<file path="src/rtl/sine_pkg.sv">
// Shared constants and types for the sine generator / analyser path.
//   SINE_SIZE  - width of a sine sample (unsigned, mid-scale = 2^(SINE_SIZE-1))
//   TABLE_SIZE - entries in the half-sine lookup table
//   PHASE_SIZE - width of the generator phase accumulator
//   analyser_state_t - lock state of the sine_wave_analyser
package sine_pkg;

    localparam int SINE_SIZE  = 8;
    localparam int TABLE_SIZE = 256;
    localparam int PHASE_SIZE = 10;

    typedef enum logic [1:0] {
        ACQUIRE = 2'd0,
        MEASURE = 2'd1,
        LOCKED  = 2'd2
    } analyser_state_t;

endpackage

</file>
<file path="src/rtl/hyst_crossing_detector.sv">
// Hysteresis comparator around mid-scale.
// Arms when a sample falls below MID-HYST and fires a crossing event on the
// first armed sample at or above MID+HYST. Samples inside the band leave the
// armed flag untouched, so noise around mid-scale cannot produce events.
// Ports:
//   clock, reset_n   - clock and asynchronous active-low reset
//   sample           - unsigned input sample
//   sample_valid     - qualifier; armed only changes on valid samples
//   clear            - disarm on the next valid sample (used on timeout)
//   cross_evt        - combinational crossing event for the current sample
module hyst_crossing_detector
    import sine_pkg::*;
#(
    parameter int SINE_SIZE = sine_pkg::SINE_SIZE,
    parameter int MID       = 2 ** (SINE_SIZE - 1),
    parameter int HYST      = 4
) (
    input  logic                 clock,
    input  logic                 reset_n,
    input  logic [SINE_SIZE-1:0] sample,
    input  logic                 sample_valid,
    input  logic                 clear,
    output logic                 cross_evt
);

    localparam logic [SINE_SIZE-1:0] LO_THR = SINE_SIZE'(MID - HYST);
    localparam logic [SINE_SIZE-1:0] HI_THR = SINE_SIZE'(MID + HYST);

    logic armed;

    assign cross_evt = sample_valid && armed && (sample >= HI_THR);

    always_ff @(posedge clock or negedge reset_n) begin
        if (!reset_n) begin
            armed <= 1'b0;
        end else if (sample_valid) begin
            if (clear || cross_evt) begin
                armed <= 1'b0;
            end else if (sample < LO_THR) begin
                armed <= 1'b1;
            end
        end
    end

endmodule

</file>
<file path="src/rtl/sine_wave_analyser.sv">
// Receive-side analyser for a stream of unsigned sine samples.
// Detects rising mid-crossings with hysteresis, measures the period in
// samples together with peak, trough and amplitude over each period, and
// declares lock once consecutive periods agree within TOL.
// Ports:
//   clock, reset_n    - clock and asynchronous active-low reset
//   sample            - unsigned sample, qualified by sample_valid
//   sample_valid      - all state advances only when high
//   crossing          - one-cycle pulse after a rising crossing sample
//   meas_valid        - one-cycle pulse when period/peak/trough/amplitude update
//   period            - samples between the last two rising crossings
//   peak, trough      - max / min sample over the last measured period
//   amplitude         - peak minus trough
//   sample_index      - valid samples since the last crossing
//   locked            - period is stable
module sine_wave_analyser
    import sine_pkg::*;
#(
    parameter int SINE_SIZE  = sine_pkg::SINE_SIZE,
    parameter int MID        = 2 ** (SINE_SIZE - 1),
    parameter int HYST       = 4,
    parameter int PERIOD_W   = 16,
    parameter int TOL        = 2,
    parameter int LOCK_COUNT = 2
) (
    input  logic                 clock,
    input  logic                 reset_n,
    input  logic [SINE_SIZE-1:0] sample,
    input  logic                 sample_valid,
    output logic                 crossing,
    output logic                 meas_valid,
    output logic [PERIOD_W-1:0]  period,
    output logic [SINE_SIZE-1:0] peak,
    output logic [SINE_SIZE-1:0] trough,
    output logic [SINE_SIZE-1:0] amplitude,
    output logic [PERIOD_W-1:0]  sample_index,
    output logic                 locked
);

    localparam int SC_W = $clog2(LOCK_COUNT + 1);

    function automatic logic [PERIOD_W-1:0] sat_inc(input logic [PERIOD_W-1:0] v);
        return (v == '1) ? v : v + 1'b1;
    endfunction

    function automatic logic [PERIOD_W:0] abs_diff(input logic signed [PERIOD_W:0] d);
        return (d < 0) ? $unsigned(-d) : $unsigned(d);
    endfunction

    analyser_state_t         state, state_next;
    logic [SC_W-1:0]         stable_cnt, stable_next, stable_inc;
    logic                    locked_next;
    logic [SINE_SIZE-1:0]    run_max, run_min;
    logic                    cross_evt;
    logic                    timeout;
    logic                    cross_fire;
    logic                    meas_fire;
    logic signed [PERIOD_W:0] period_diff;
    logic                    in_tol;

    hyst_crossing_detector #(
        .SINE_SIZE (SINE_SIZE),
        .MID       (MID),
        .HYST      (HYST)
    ) u_detector (
        .clock        (clock),
        .reset_n      (reset_n),
        .sample       (sample),
        .sample_valid (sample_valid),
        .clear        (timeout),
        .cross_evt    (cross_evt)
    );

    // Event decode. A saturated index while measuring means the waveform
    // has gone away; timeout wins over a coincident crossing.
    always_comb begin
        timeout     = sample_valid && (state != ACQUIRE) && (sample_index == '1);
        cross_fire  = cross_evt && !timeout;
        meas_fire   = cross_fire && (state != ACQUIRE);
        period_diff = $signed({1'b0, sample_index}) - $signed({1'b0, period});
        // A zero previous period marks the first measurement after ACQUIRE.
        in_tol      = (period != '0) && (abs_diff(period_diff) <= (PERIOD_W + 1)'(TOL));
        stable_inc  = stable_cnt + 1'b1;
    end

    // Next-state logic
    always_comb begin
        state_next  = state;
        stable_next = stable_cnt;
        locked_next = locked;
        if (timeout) begin
            state_next  = ACQUIRE;
            stable_next = '0;
            locked_next = 1'b0;
        end else if (cross_fire) begin
            unique case (state)
                ACQUIRE: begin
                    state_next = MEASURE;
                end
                MEASURE: begin
                    if (in_tol) begin
                        stable_next = stable_inc;
                        if (stable_inc >= SC_W'(LOCK_COUNT)) begin
                            state_next  = LOCKED;
                            locked_next = 1'b1;
                        end
                    end else begin
                        stable_next = '0;
                    end
                end
                LOCKED: begin
                    if (!in_tol) begin
                        state_next  = MEASURE;
                        stable_next = '0;
                        locked_next = 1'b0;
                    end
                end
                default: begin
                    state_next  = ACQUIRE;
                    stable_next = '0;
                    locked_next = 1'b0;
                end
            endcase
        end
    end

    // State register
    always_ff @(posedge clock or negedge reset_n) begin
        if (!reset_n) begin
            state      <= ACQUIRE;
            stable_cnt <= '0;
            locked     <= 1'b0;
        end else if (sample_valid) begin
            state      <= state_next;
            stable_cnt <= stable_next;
            locked     <= locked_next;
        end
    end

    // Registered strobes and measurement datapath
    always_ff @(posedge clock or negedge reset_n) begin
        if (!reset_n) begin
            crossing     <= 1'b0;
            meas_valid   <= 1'b0;
            period       <= '0;
            peak         <= '0;
            trough       <= '0;
            amplitude    <= '0;
            sample_index <= '0;
            run_max      <= '0;
            run_min      <= '1;
        end else begin
            crossing   <= cross_fire;
            meas_valid <= meas_fire;
            if (sample_valid) begin
                if (cross_fire) begin
                    // The crossing sample is index 0 of the new period.
                    sample_index <= PERIOD_W'(1);
                    run_max      <= sample;
                    run_min      <= sample;
                end else begin
                    sample_index <= sat_inc(sample_index);
                    if (sample > run_max) run_max <= sample;
                    if (sample < run_min) run_min <= sample;
                end
                if (meas_fire) begin
                    period    <= sample_index;
                    peak      <= run_max;
                    trough    <= run_min;
                    amplitude <= run_max - run_min;
                end else if (timeout) begin
                    period <= '0;
                end
            end
        end
    end

endmodule

</file>
<file path="config.mk">
export PLATFORM = asap7
export DESIGN_NAME = sine_wave_analyser
export DESIGN_NICKNAME = d
export VERILOG_FILES = /design/src/rtl/sine_pkg.sv /design/src/rtl/hyst_crossing_detector.sv /design/src/rtl/sine_wave_analyser.sv
export SDC_FILE = /design/constraint.sdc
export NUM_CORES = 1
export LEC_CHECK = 0
export BUFFER_PORTS_ARGS = -buffer_cell BUFx2_ASAP7_75t_R
export CELL_PAD_IN_SITES_DETAIL_PLACEMENT = 1
export CELL_PAD_IN_SITES_GLOBAL_PLACEMENT = 2
export CORE_ASPECT_RATIO = 1.1
export CORE_UTILIZATION = 40
export CORNER = TC
export DETAILED_ROUTE_END_ITERATION = 6
export MAX_ROUTING_LAYER = M5
export PLACE_DENSITY = 0.94
export SYNTH_ARGS = -nofsm -noshare
export SYNTH_HDL_FRONTEND = slang
export SYNTH_SLANG_ARGS = --single-unit
</file>
<file path="constraint.sdc">
# times in ps, capacitances in fF
create_clock -name clock -period 595 [get_ports clock]
set_input_delay 59.5 -clock clock [delete_from_list [all_inputs] [get_ports clock]]
set_output_delay 59.5 -clock clock [all_outputs]
set_load 2 [all_outputs]
</file>
# After elaboration in Yosys (flattened, before gate mapping)
# Index checks and enable logic that the tools add are counted.
[word_totals]
reg_bits = 80
output_inout_bits = 59
[op_classes]
n_eq_ne = 8
n_addsub = 5
order_cmp = 7
reduce_logical = 26
muxes = 28
[op_table]
columns = ["operator", "count"]
rows = [
  ["$mux 16", 4],
  ["$mux 8", 4],
  ["$mux 2", 9],
  ["$le 17x2->1 const B", 1],
  ["$lt 17x1->1 const B", 1],
  ["$mux 17", 1],
  ["$neg 17->17", 1],
  ["$sub 16x16->17", 1],
  ["$add 16x1->16 const B", 1],
  ["$eq 16x16->1 const B", 1],
  ["$reduce_bool 16->1", 1],
  ["$pmux 2 s3", 2],
  ["$reduce_and 2->1", 6],
  ["$reduce_bool 2->1", 6],
  ["$ne 3x2->1 const B", 3],
  ["$ge 8x8->1 const B", 1],
  ["$gt 8x8->1", 1],
  ["$lt 8x7->1 const B", 1],
  ["$lt 8x8->1", 1],
  ["$sub 8x8->8", 1],
  ["$logic_and 1x1->1", 7],
  ["$mux 1", 7],
  ["$reduce_and 6->1", 1],
  ["$reduce_and 5->1", 1],
  ["other kinds (11)", 11],
]

# Depth between registers and ports, before layout
# Gate-level depths: netlist of run 1.
[logic_depth]
depth_word = 9
ltp_mapped = 17
mapped_depth_nobuf = 17

# By module
# A second synthesis of run 1 with hierarchy kept.
[hier_totals]
cells_unflattened = 666
area_unflattened_um2 = 88.544
[by_module_without_submodules]
columns = ["module", "n_inst", "area_each_um2", "cells_per_inst"]
rows = [
  ["sine_wave_analyser", 1, 86.984, 654],
  ["hyst_crossing_detector", 1, 1.560, 12],
]

# Worst setup path before layout of run 1
# No wires, ideal clock.
[synth_timing]
kind = "register to register"
startpoint = "register sample_index[1]"
endpoint = "register stable_cnt[0]"
setup_ps = 18.8
path_buffers = 0
arrival_ps = 564.9
stages_incl_launch_ff = 16
slack_ps = 11.3
period_less_slack_ps = 583.7
path_cell_list = "DFFASRHQNx1 > INVx1 > FAx1 > NOR2x1 > MAJx2 > OA211x2 > AOI21x1 > XNOR2x2 > OR3x1 > OR4x1 > OA211x2 > AO21x1 > AND5x2 > AOI21x1 > AND3x1 > AO21x2"
[synth_via]
elab_chain_cells = 9
[synth_rtl]
columns = ["item", "line_no", "source"]
rows = [
  ["from (decl)", "sine_wave_analyser.sv:36", "output logic [PERIOD_W-1:0] sample_index,"],
  ["from (signal assigned)", "sine_wave_analyser.sv:162", "sample_index <= sat_inc(sample_index);"],
  ["$sub 16x16->17", "sine_wave_analyser.sv:80", "period_diff = $signed({1'b0, sample_index}) - $signed({1'b0, period});"],
  ["$neg 17->17 or $lt 17x1->1 (tied branches)", "sine_wave_analyser.sv:47", "return (d < 0) ? $unsigned(-d) : $unsigned(d);"],
  ["$mux 17", "sine_wave_analyser.sv:47", ""],
  ["$le 17x2->1", "sine_wave_analyser.sv:82", "in_tol = (period != '0) && (abs_diff(period_diff) <= (PERIOD_W + 1)'(TOL));"],
  ["$logic_and 1x1->1", "sine_wave_analyser.sv:82", ""],
  ["$mux 2", "sine_wave_analyser.sv:101", "if (in_tol) begin"],
  ["$pmux 2 s3", "sine_wave_analyser.sv:96", "unique case (state)"],
  ["$mux 2", "sine_wave_analyser.sv:95", "end else if (cross_fire) begin"],
  ["$mux 2", "sine_wave_analyser.sv:91", "if (timeout) begin"],
  ["to (signal assigned)", "sine_wave_analyser.sv:135", "stable_cnt <= stable_next;"],
  ["to (decl)", "sine_wave_analyser.sv:51", "logic [SC_W-1:0] stable_cnt, stable_next, stable_inc;"],
]
# Parallel ways exist; a longest one is shown, timed or not. The select of a mux whose other input is x is not followed.
# A chain may end at the register's enable or synchronous reset.

# Worst setup path after layout of run 1
[layout_timing]
startpoint = "register period[0]"
endpoint = "register state[0]"
[layout_via]
elab_chain_cells = 7
[layout_rtl]
columns = ["item", "line_no", "source"]
rows = [
  ["from (decl)", "sine_wave_analyser.sv:32", "output logic [PERIOD_W-1:0] period,"],
  ["from (signal assigned)", "sine_wave_analyser.sv:167", "period <= sample_index;"],
  ["$sub 16x16->17", "sine_wave_analyser.sv:80", ""],
  ["$neg 17->17 or $lt 17x1->1 (tied branches)", "sine_wave_analyser.sv:47", ""],
  ["$mux 17", "sine_wave_analyser.sv:47", ""],
  ["$le 17x2->1", "sine_wave_analyser.sv:82", ""],
  ["$logic_and 1x1->1 *", "sine_wave_analyser.sv:82", ""],
  ["$ne 3x2->1 (no source line)", "-", ""],
  ["$reduce_and 5->1 (no source line) *", "-", ""],
  ["to (signal assigned)", "sine_wave_analyser.sv:134", "state <= state_next;"],
  ["to (decl)", "sine_wave_analyser.sv:50", "analyser_state_t state, state_next;"],
]
# Mark *: on every way between the ends. The rest lies on a longest branch, timed or not.

==> results of run 1 <==
## worst max-delay path: cells and delay by family, from the launching register on
family | cells | cell delay (ps)
AOI/OAI and AO/OA | 6 | 163
DFF | 1 | 71
buffers and inverters | 1 | 18
xor gates and xnor gates | 1 | 40
and+or+nand+nor | 6 | 187
adders and majority gates | 2 | 77
## cells in the final DEF (no fill, tap or decap), types with 25 or more instances in the layout
cell type	synthesis	routed
AO22x1	25	25
AO21x1	26	26
NAND2x1	51	51
OA21x2	34	34
DFFASRHQNx1	80	80
TIEHIx1	1	80
XNOR2x2	33	33
BUFx2	24	69
INVx1	73	72
## where the power goes
part	leakage (uW)	total [uW]	internal, uW	switching (uW)
clock network	0.00245	113	54.8	57.8
registers	0.0132	256	203	53.3
logic	0.0522	762	390	373
total	0.0679	1130	647	484
## final cells by class
class,instances,area [sq um]
Tap cell,108,3.149
Fill cell,1300,102.9
Tie cell,80,3.499
Multi-Input combinational cell,381,43.10
Inverter,85,3.937
Clock inverter,3,0.2479
Timing Repair Buffer,84,6.459
Clock buffer,13,1.677
Sequential cell,80,30.33
## registers in the layout, summed over array words and instances (netlist names)
name	cells
state	2
amplitude	8
peak	8
sample_index	16
trough	8
u_detector.armed	1
locked	1
run_max	8
period	16
crossing	1
stable_cnt	2
meas_valid	1
run_min	8
## path summary, 6_finish.rpt
| path | slack, ps | depth (start not counted) | endpoint | startpoint |
|---|---|---|---|---|
| worst max-delay path | 17 | 16 | state[0]$_DFFE_PN0P_ | period[0]$_DFFE_PN0P_ |
| worst min-delay path | 21 | 2 | run_max[0]$_DFFE_PN0P_ | sample[0] |
| worst max register to register | 17 | 16 | state[0]$_DFFE_PN0P_ | period[0]$_DFFE_PN0P_ |
| worst min register to register | 58 | 1 | u_detector.armed$_DFFE_PN0P_ | u_detector.armed$_DFFE_PN0P_ |
| max in group asynchronous | 427 | 2 | period[6]$_DFFE_PN0P_ | reset_n |
| min in group asynchronous | 31 | 1 | meas_valid$_DFF_PN0_ | reset_n |
## timing repair
| item | 4_1_cts | 5_1_grt |
|---|---|---|
| hold buffers | 0 | 0 |
| setup buffers | 0 | 3 |
| endpoints found under the setup margin | 0 | 2 |
## through the flow
step / setup slack (ps) / cells / area [sq um] / util [%] / hold slack [ps]
2_1_floorplan: 11.28 / 653 / 82.97 / - / 32.83
3_3_place_gp: 24.06 / 815 / 90.15 / 46.17 / 57.97
3_5_place_dp: 12.73 / 815 / 90.15 / 46.17 / 59.57
4_1_cts: 5.570 / 831 / 92.07 / 47.16 / 18.94
5_1_grt: 0.8426 / 834 / 92.39 / 47.32 / 18.06
6_report: 16.84 / 834 / 92.39 / 47.32 / 20.88
## kinds of logic after synthesis
family | Yosys count | share of synthesized area [%]
DFF | 80 | 38.14
other | 1 | 0.05501
AOI/OAI and AO/OA | 132 | 19.20
buffers and inverters | 112 | 7.609
xor gates and xnor gates | 45 | 9.131
adders and majority gates | 26 | 4.932
and+or+nand+nor | 178 | 20.94
## metal layers
metal  share of wire [%]  GRT usage [%]  vias up
M1                     -              -     2125
M3                    56          19.82      219
M2                    37          17.69     3274
M7                     0              -        -
M6                     0              -        0
M4                   5.2          1.769       40
M5                   2.2          2.093        0
==> metrics.md, run 1 <==
| Metric | Value |
|---|---|
| Clk slew on worst S/H paths | 25 ps |
| M3 wire length | 1.014 mm |
| Fmax | 1730 MHz |
| Final Critical Period | 578.2 ps |
| Status | complete, no violations |
| Detailed Routing Iterations Pass 1 | 4 |
| RSZ-0062 raised after global routing | false |
| Routed vias | 5658 |
| Yosys top cell area share | 38.14% |
| Clk sinks | 80 |
| Clock Path Buffers | 2 |
| CTS Root Cell | BUFx4 |
| Leak | 0.06786 uW |
| Area Overhead vs Synth | 16.19% |
| Total power | 1131 uW |
| Post-synthesis average cell area | 0.1385 sq um |
| Gate Count Post-Synth | 574 |
| Chip width | 15.44 um |
| Cell Rows | 54 |
| Final net count | 739 |
| Core footprint | 195.3 sq um |
| Worst path required time | 641 ps |
| Synth top cells by count | 80 x DFFASRHQNx1, 73 x INVx1, 51 x NAND2x1 |
| Layout cell share with drive strength beyond 1 | 36.36% |
| Final Cycle Share | 97.17% |
| Area leader, netlist | DFFASRHQNx1 |
| Crit end category | register |
| PwrDens | 12240 mW/mm^2 |
| Unique cell type count in the Yosys netlist | 46 |
| Sequential cell area fraction in the yosys report | 38.14% |
| Area contributors post-synth | DFFASRHQNx1 38%, XNOR2x2 6.7%, NAND2x1 5.6% |
| Gr ovfl total | 0 |
| Netlist area before placement | 79.52 sq um |
| Final count of negative-setup-slack endpoints | 0 |
| PortBufs | 69 |
| CP Class | reg2reg |
| I/O pin count | 70 |
| Most frequent cell after synthesis | DFFASRHQNx1 |
| Max Cap Violations | 0 |
| Slew Limit Headroom | 32.22% |
| Die Height | 16.79 um |
| Hold WC Path Type | in2reg |
| Remaining DRCs | 0 |
| CTS HTree Levels | 3 |
| Initial Util | 40.73% |
| ANT cells | 0 |
| Final Hold Vio Count | 0 |
| Arr. time, crit path | 624 ps |
| Skew-Pair Late Insertion Delay | 65 ps |
| Crit-path max FO | 6 |
| Routability-driven placement congestion ratio | 0.6129 |
| Largest net degree at the start of global routing | 46 |
| Total CTS buffers | 9 |
| Antenna viol nets, final | 0 |
| Sum Neg Setup Slack | 0 ps |
| CP Launch Type | register |
| Post-CTS resize count | 0 |
| CTS tree | built |
| Ys flop type | DFFASRHQNx1 |
| Most used cell, CP | OA211x2 |
| Worst path max stage delay | 71 ps |
| GR Util All Layers | 11.19% |
| Clock skew | 4.542 ps |
| Die ar. | 259.2 sq um |
| VDD IR max | 0.003271 V |
| WL final | 1.811 mm |
| Initial drt markers | 142 |
| Post-synth ARST share | 100.0% |
| Slew @ Worst Pin | 216.9 ps |
| Post-DR wirelength/cell | 2.171 um |
| Final Max Slew Viols | 0 |
| Vias per cell | 6.784 |
| Count of state elements after synthesis | 80 |
| Detailed placement HPWL | 1.407 mm |
| M2 Wirelength | 662 um |
| Synth Warn # | 1 |
| Slowest-stage cell, CP | DFFASRHQNx1 |
| Vias in the first global route | 5656 |
| First-pass GRT wire length | 2.895 mm |
| DR WL M4 | 94 um |
| Critical-path cell list | INVx2, NAND2x1, FAx1, NOR2x1, MAJx2, OA211x2, AOI21x1, XNOR2x2, OR3x1, OR4x1, OA211x2, AO21x1, AND5x2, AND3x1, OA211x2, AOI21x1 |
Note: power is estimated with default switching activity, not from simulation.
==> run 2: changes to the inputs <==
Settings changed: ABC_AREA set to 1, CORE_UTILIZATION 40 to 41, CTS_BUF_LIST set to BUFx8_ASAP7_75t_R, PLACE_DENSITY 0.94 to 0.95.
==> metrics.md, run 2 <==
| Metric | Value |
|---|---|
| Largest net degree at the start of global routing | 42 (-8.7%) |
| Area leader, netlist | DFFASRHQNx1 |
| RSZ-0062 raised after global routing | false |
| Setup crit end | sample_index[14]$_DFFE_PN0P_ |
| Slowest-stage cell, CP | DFFASRHQNx1 |
| First-pass GRT wire length | 3.203 mm (+11%) |
| Fmax | 1909 MHz (+10%) |
| Synth top cells by count | 104 x INVx1, 93 x NOR2x1, 88 x NAND2x1 |
| Final Cycle Share | 88.02% (-9.1 points) |
| Clk sinks | 80 (unchanged) |
| Critical-path cell list | NOR2x1, AND3x2, AND3x4, AND3x4, NAND2x1, OR5x1, OR3x2, AO21x1, AND2x2, NAND2x1, OAI21x1, NOR2x1 |
| Hold WC Path Type | in2async |
| Post-DR wirelength/cell | 2.032 um (-6.4%) |
| Register-to-register path setup slack | 71 ps (+54 ps) |
| PortBufs | 69 (unchanged) |
| Most frequent cell after synthesis | INVx1 |
| Final Hold Vio Count | 0 (unchanged) |
| Worst flop-to-flop path startpoint | sample_index[0]$_DFFE_PN0P_ |
| Most frequent cells in the layout | 104 x INVx1, 93 x NOR2x1, 88 x NAND2x1 |
| # placed instances | 976 (+20%) |
| Sum Neg Setup Slack | 0 ps (unchanged) |
| Placed cell areas | 104.6 sq um (+16%) |
| ANT cells | 0 (unchanged) |
| Final instance area | 107.3 sq um (+16%) |
| Arr. time, crit path | 561 ps (-63 ps) |
| Final Max Slew Viols | 0 (unchanged) |
| Area Overhead vs Synth | 13.39% |
| Setup bufs post-CTS | 0 (unchanged) |
| Crit-path max FO | 13 (+7) |
| Synth Warn # | 1 (unchanged) |
| Unique cell type count in the Yosys netlist | 52 (+13%) |
| Slew @ Worst Pin | 213.2 ps (-3.701 ps) |
| Initial Util | 41.92% (+1.2 points) |
| Detailed placement HPWL | 1.623 mm (+15%) |
| Area contributors post-synth | DFFASRHQNx1 32%, NOR2x1 8.6%, NAND2x1 8.1% |
| Netlist area before placement | 94.65 sq um (+19%) |
| Die ar. | 295.7 sq um (+14%) |
| Count of state elements after synthesis | 80 (unchanged) |
| Ys flop type | DFFASRHQNx1 |
| VDD IR max | 0.005048 V (+54%) |
| CTS HTree Levels | 3 (unchanged) |
| WL final | 2.016 mm (+11%) |
| Total CTS buffers | 9 (unchanged) |
| Skew-Pair Late Insertion Delay | 57 ps (-8 ps) |
| PwrDens | 13650 mW/mm^2 (+12%) |
| I/O pin count | 70 (unchanged) |
| Post-route insts no fill | 992 (+19%) |
| Vias in the first global route | 6274 (+11%) |
| Post-synthesis average cell area | 0.1298 sq um (-6.3%) |
| Antenna viol nets, final | 0 (unchanged) |
| Die Height | 17.94 um (+6.8%) |
| Cell Rows | 58 (+7.4%) |
| CP startpoint | sample_index[0]$_DFFE_PN0P_ |
| Status | complete, no violations |
| Initial drt markers | 78 (-45%) |
| Max Cap Violations | 0 (unchanged) |
| Worst path max stage delay | 90 ps (+19 ps) |
| CP Launch Type | register |
| Routability-driven placement congestion ratio | 0.6455 (+5.3%) |
| Gr ovfl total | 0 (unchanged) |
| Top Registers | period x16, sample_index x16 |
| Cts hold-fix bufs | 0 (unchanged) |
| Clock skew | 4.546 ps (+0.004300 ps) |
| Chip width | 16.49 um (+6.8%) |
| Leak | 0.07770 uW (+14%) |
| Leading cell type in the layout, fill and taps excluded | INVx1 |
| Detailed Routing Iterations Pass 1 | 4 (unchanged) |
| Sequential cell area fraction in the yosys report | 32.04% (-6.1 points) |
| Remaining DRCs | 0 (unchanged) |
| Post-CTS resize count | 0 (unchanged) |
| Vias per cell | 6.522 (-3.9%) |
| Final net count | 889 (+20%) |
| Clock Path Buffers | 2 (unchanged) |
| Yosys top cell area share | 32.04% (-6.1 points) |
| Final count of negative-setup-slack endpoints | 0 (unchanged) |
| CTS Root Cell | BUFx8 |
| R2r endpoint | sample_index[14]$_DFFE_PN0P_ |
| Reg2reg path depth | 12 (-4) |
| CTS tree | built |
| Final Critical Period | 523.7 ps (-54.43 ps) |
| Gate Count Post-Synth | 729 (+27%) |
| Routed vias | 6470 (+14%) |
| Clk slew on worst S/H paths | 21 ps (-4 ps) |
| Worst path required time | 632 ps (-9 ps) |
| GR Util All Layers | 11.20% (about the same) |
| Slew Limit Headroom | 33.37% (+1.2 points) |
| Post-synth ARST share | 100.0% (unchanged) |
| Layout cell share with drive strength beyond 1 | 27.74% (-8.6 points) |
| Fillers | 1560 (+20%) |
| CP Class | reg2reg |
| Core footprint | 225.8 sq um (+16%) |
| Crit end category | register |
## run 2: cell types whose count changed after synthesis, moves of 26 or more
cell / previous run / this run
XOR2x2: 9 / 35
AOI21x1: 11 / 39
NAND2x1: 51 / 88
OAI21x1: 8 / 39
NOR2x1: 24 / 93
INVx1: 73 / 104
## run 2: worst min path at each step
stage / start / endpoint / slack [ps] / cells past startpoint
after CTS: sample[0] / run_min[0]$_DFFE_PN1P_ / 29 / 2
after floorplan: reset_n / run_min[0]$_DFFE_PN1P_ / 33 / 0
final: reset_n / peak[2]$_DFFE_PN0P_ / 29 / 1
after global placement: state[1]$_DFFE_PN0P_ / state[1]$_DFFE_PN0P_ / 67 / 1
after global routing: sample[0] / run_min[0]$_DFFE_PN1P_ / 30 / 2
after detailed placement: state[1]$_DFFE_PN0P_ / state[1]$_DFFE_PN0P_ / 68 / 1
## run 2: cell type report
type                            count  area, sq um  area share, %
Sequential cell                    80        30.33          28.26
Clock inverter                      7        1.181          1.100
Timing Repair Buffer               75        5.613          5.230
Tap cell                          116        3.383          3.152
Clock buffer                        9        1.575          1.467
Tie cell                           80        3.499          3.260
Multi-Input combinational cell    497        55.55          51.76
Inverter                          128        6.197          5.774
## run 2: per-layer routing
| layer | vias to the layer above | global-route usage (%) | wire length, um |
|---|---|---|---|
| M7 | - | - | 0 |
| M1 | 2489 | - | - |
| M3 | 226 | 18.50 | 1069 |
| M2 | 3691 | 18.79 | 768 |
| M5 | 0 | 2.045 | 56 |
| M6 | 0 | - | 0 |
| M4 | 64 | 2.376 | 122 |
## run 2: power breakdown
group | switching (uW) | total [uW] | internal (uW)
sequential | 68.0 | 274 | 206
clock | 71.9 | 131 | 59.4
combinational | 612 | 1060 | 447
## run 2: kinds of logic after synthesis
group                    count (synthesis)  share of synthesized area (%)
AO/OA/AOI/OAI                          170                          20.27
buffers and inverters                  151                          9.227
adder cells (fa/ha/maj)                  8                          1.648
AND/OR/NAND/NOR                        271                          28.59
other                                    1                        0.04621
flip-flops                              80                          32.04
XOR/XNOR                                48                          8.179
## run 2: worst max-delay path: cells and delay by family, from the launching register on
family	cells	cell delay, ps
AOI/OAI and AO/OA	2	83
DFF	1	90
and+or+nand+nor	10	327
## run 2: per-stage QoR
stage	utilization, %	setup WS (ps)	power, uW	hold slack, ps
after CTS	47.53	69.24	1478	29.36
after global routing	47.53	45.25	1534	29.60
after detailed placement	46.31	69.00	1344	67.60
final	47.53	71.27	1465	28.71
after global placement	46.31	78.98	1336	67.15
after floorplan	-	96.40	1234	32.83
==> run 3: changes to the inputs <==
Clock period 595 ps to 485 ps, I/O delays scaled along.
==> metrics.md, run 3 (synthesized netlist as in run 2, its figures left out) <==
| Metric | Value |
|---|---|
| Fmax | 2038 MHz (+6.7%) |
| Total CTS buffers | 9 (unchanged) |
| CTS Root Cell | BUFx8 |
| CTS tree | built |
| Clock Path Buffers | 2 (unchanged) |
| Crit-path max FO | 5 (-8) |
| M3 wire length | 1.197 mm (+12%) |
| Arr. time, crit path | 542 ps (-19 ps) |
| VDD IR max | 0.007257 V (+44%) |
| Gr ovfl total | 0 (unchanged) |
| Top Registers | period x16, sample_index x16 |
| Area Overhead vs Synth | 20.29% |
| PortBufs | 69 (unchanged) |
| Remaining DRCs | 0 (unchanged) |
| R2r endpoint | stable_cnt[1]$_DFFE_PN0P_ |
| Detailed Routing Iterations Pass 1 | 3 (-1) |
| CP Class | reg2reg |
| M2 Wirelength | 796 um (+3.6%) |
| First-pass GRT wire length | 3.342 mm (+4.3%) |
| Die ar. | 295.7 sq um (unchanged) |
| Clk slew on worst S/H paths | 22 ps (about the same) |
| PwrDens | 17190 mW/mm^2 (+26%) |
| Chip width | 16.49 um (unchanged) |
| Final Hold Vio Count | 0 (unchanged) |
| Final setup margin | -5.691 ps (-76.96 ps) |
| Worst flop-to-flop path startpoint | period[0]$_DFFE_PN0P_ |
| Skew-Pair Late Insertion Delay | 57 ps (about the same) |
| Initial Util | 41.92% (unchanged) |
| Final Critical Period | 490.7 ps (-33.04 ps) |
| Vias in the first global route | 6547 (+4.4%) |
| Hold WS | 11.32 ps (-17.39 ps) |
| Post-DR wirelength/cell | 2.057 um (+1.2%) |
| Worst path required time | 537 ps (-96 ps) |
| Die Height | 17.94 um (unchanged) |
| Detailed placement HPWL | 1.677 mm (+3.3%) |
| P_sw | 978.8 uW (+30%) |
| Hold WC Path Type | in2async |
| Routed vias | 6803 (+5.1%) |
| Reg2reg path depth | 20 (+8) |
| Slew @ Worst Pin | 167.7 ps (-45.46 ps) |
| Final instance area | 113.9 sq um (+6.1%) |
| CP Launch Type | register |
| Final net count | 952 (+7.1%) |
| WL final | 2.170 mm (+7.6%) |
| Clock power frac | 8.0% (-1.0 points) |
| Layout cell share with drive strength beyond 1 | 33.76% (+6.0 points) |
| Most frequent cells in the layout | 102 x INVx1, 90 x NOR2x1, 84 x NAND2x1 |
| I/O pin count | 70 (unchanged) |
| DR WL M4 | 128 um (+4.9%) |
| GR Util All Layers | 11.57% (+0.37 points) |
| Vias per cell | 6.448 (-1.1%) |
| Antenna viol nets, final | 0 (unchanged) |
| Initial drt markers | 142 (+82%) |
| Clock skew | 5.175 ps (+0.6293 ps) |
| Leading cell type in the layout, fill and taps excluded | INVx1 |
| Status | complete, but fails checks |
| Final Util | 50.43% (+2.9 points) |
| Internal power consumption | 978.5 uW (+37%) |
| Final Cycle Share | 101.2% (+13 points) |
| ANT cells | 0 (unchanged) |
| Switch share | 50.01% (-1.3 points) |
| Crit end category | register |
| Register-to-register path setup slack | -6 ps (-77 ps) |
| Slew Limit Headroom | 47.58% (+14 points) |
| Power share of the sequential group | 16.2% (-2.5 points) |
| CTS HTree Levels | 3 (unchanged) |
| Routability-driven placement congestion ratio | 0.6322 (-2.1%) |
| Comb power frac | 75.8% (+3.5 points) |
| Placed cell areas | 108.1 sq um (+3.3%) |
| Clk sinks | 80 (unchanged) |
| Leak | 0.08882 uW (+14%) |
| Largest net degree at the start of global routing | 34 (-19%) |
| RSZ-0062 raised after global routing | true |
| Core footprint | 225.8 sq um (unchanged) |
| Cell Rows | 58 (unchanged) |
| Final count of negative-setup-slack endpoints | 4 (+4) |
| Total power | 1957 uW (+34%) |
| Max Cap Violations | 0 (unchanged) |
| Failing checks | setup timing |
| Final Max Slew Viols | 0 (unchanged) |
==> run 3: cell count changes in the layout (fill, tap and decap cells not counted), moves of 3 or more <==
| cell | before | now |
|---|---|---|
| NAND2x1 | 88 | 84 |
| NOR2x1 | 93 | 90 |
| INVx3 | 6 | 9 |
| BUFx6f | 1 | 7 |
| NAND2x2 | 7 | 11 |
| NOR2x2 | 8 | 11 |
| BUFx3 | 5 | 58 |
==> run 3: worst max-delay path: stages, from the launching register on <==
cell	delay, ps
DFFASRHQNx1	73
INVx4	15
NAND2x2	12
FAx1	37
NOR2x1	23
OAI21x1	20
BUFx3	23
XOR2x2	30
NAND2x2	18
NOR3x2	23
BUFx3	23
AOI21x1	18
INVx2	12
OAI21x1	21
NOR3x2	21
NAND3x2	26
NOR2x2	18
AOI21x1	22
INVx3	21
NAND2x2	18
OAI21x1	11
==> run 3: per-stage QoR <==
| step | setup TNS [ps] | std cells | setup WS [ps] |
|---|---|---|---|
| finish | -15.84 | 1055 | -5.691 |
| detailed placement | -23.32 | 1014 | -8.673 |
| CTS | 0 | 1035 | 0.3049 |
| global route | -109.7 | 1055 | -23.51 |
| global placement | 0 | 1014 | 1.583 |
| floorplan | -30.01 | 808 | -10.59 |
==> run 3: cell type report <==
type	instances	area, sq um
Multi-Input combinational cell	497	56.10
Tap cell	116	3.383
Inverter	128	6.240
Clock inverter	7	1.094
Tie cell	80	3.499
Sequential cell	80	30.33
Fill cell	1590	111.9
Clock buffer	9	1.575
Timing Repair Buffer	138	11.63
==> run 3: worst max-delay path by stage <==
stage / cells after the start / startpoint / to / slack, ps
floorplan: 18 / period[0]$_DFFE_PN0P_ / stable_cnt[0]$_DFFE_PN0P_ / -11
global route: 20 / period[0]$_DFFE_PN0P_ / stable_cnt[1]$_DFFE_PN0P_ / -24
finish: 20 / period[0]$_DFFE_PN0P_ / stable_cnt[1]$_DFFE_PN0P_ / -6
detailed placement: 18 / period[0]$_DFFE_PN0P_ / stable_cnt[0]$_DFFE_PN0P_ / -9
global placement: 18 / period[0]$_DFFE_PN0P_ / stable_cnt[0]$_DFFE_PN0P_ / 2
CTS: 19 / period[0]$_DFFE_PN0P_ / stable_cnt[0]$_DFFE_PN0P_ / 0.3
==> run 3: repair_timing <==
item	CTS	global route
hold buffers	0	0
setup endpoints to repair	5	18
pin swaps	6	41
resized for setup	1	15
hold endpoints to repair	0	0
gates cloned	0	1
setup buffers	5	19
==> run 3: power by group through the flow <==
stage / combinational [uW] / sequential, uW / clock, uW
finish: 1480 / 316 / 157
global route: 1550 / 322 / 165
CTS: 1390 / 318 / 159
detailed placement: 1370 / 324 / 0
global placement: 1360 / 324 / 0
floorplan: 1200 / 313 / 0
==> run 3: metal layers <==
metal  vias to the layer above  part of all wire (%)  GRT usage (%)
M1                        2615                     -              -
M5                           0                   2.2          1.812
M2                        3870                    37          19.28
M3                         259                    55          19.63
M6                           0                     0              -
M7                           -                     0              -
M4                          59                   5.9          2.201
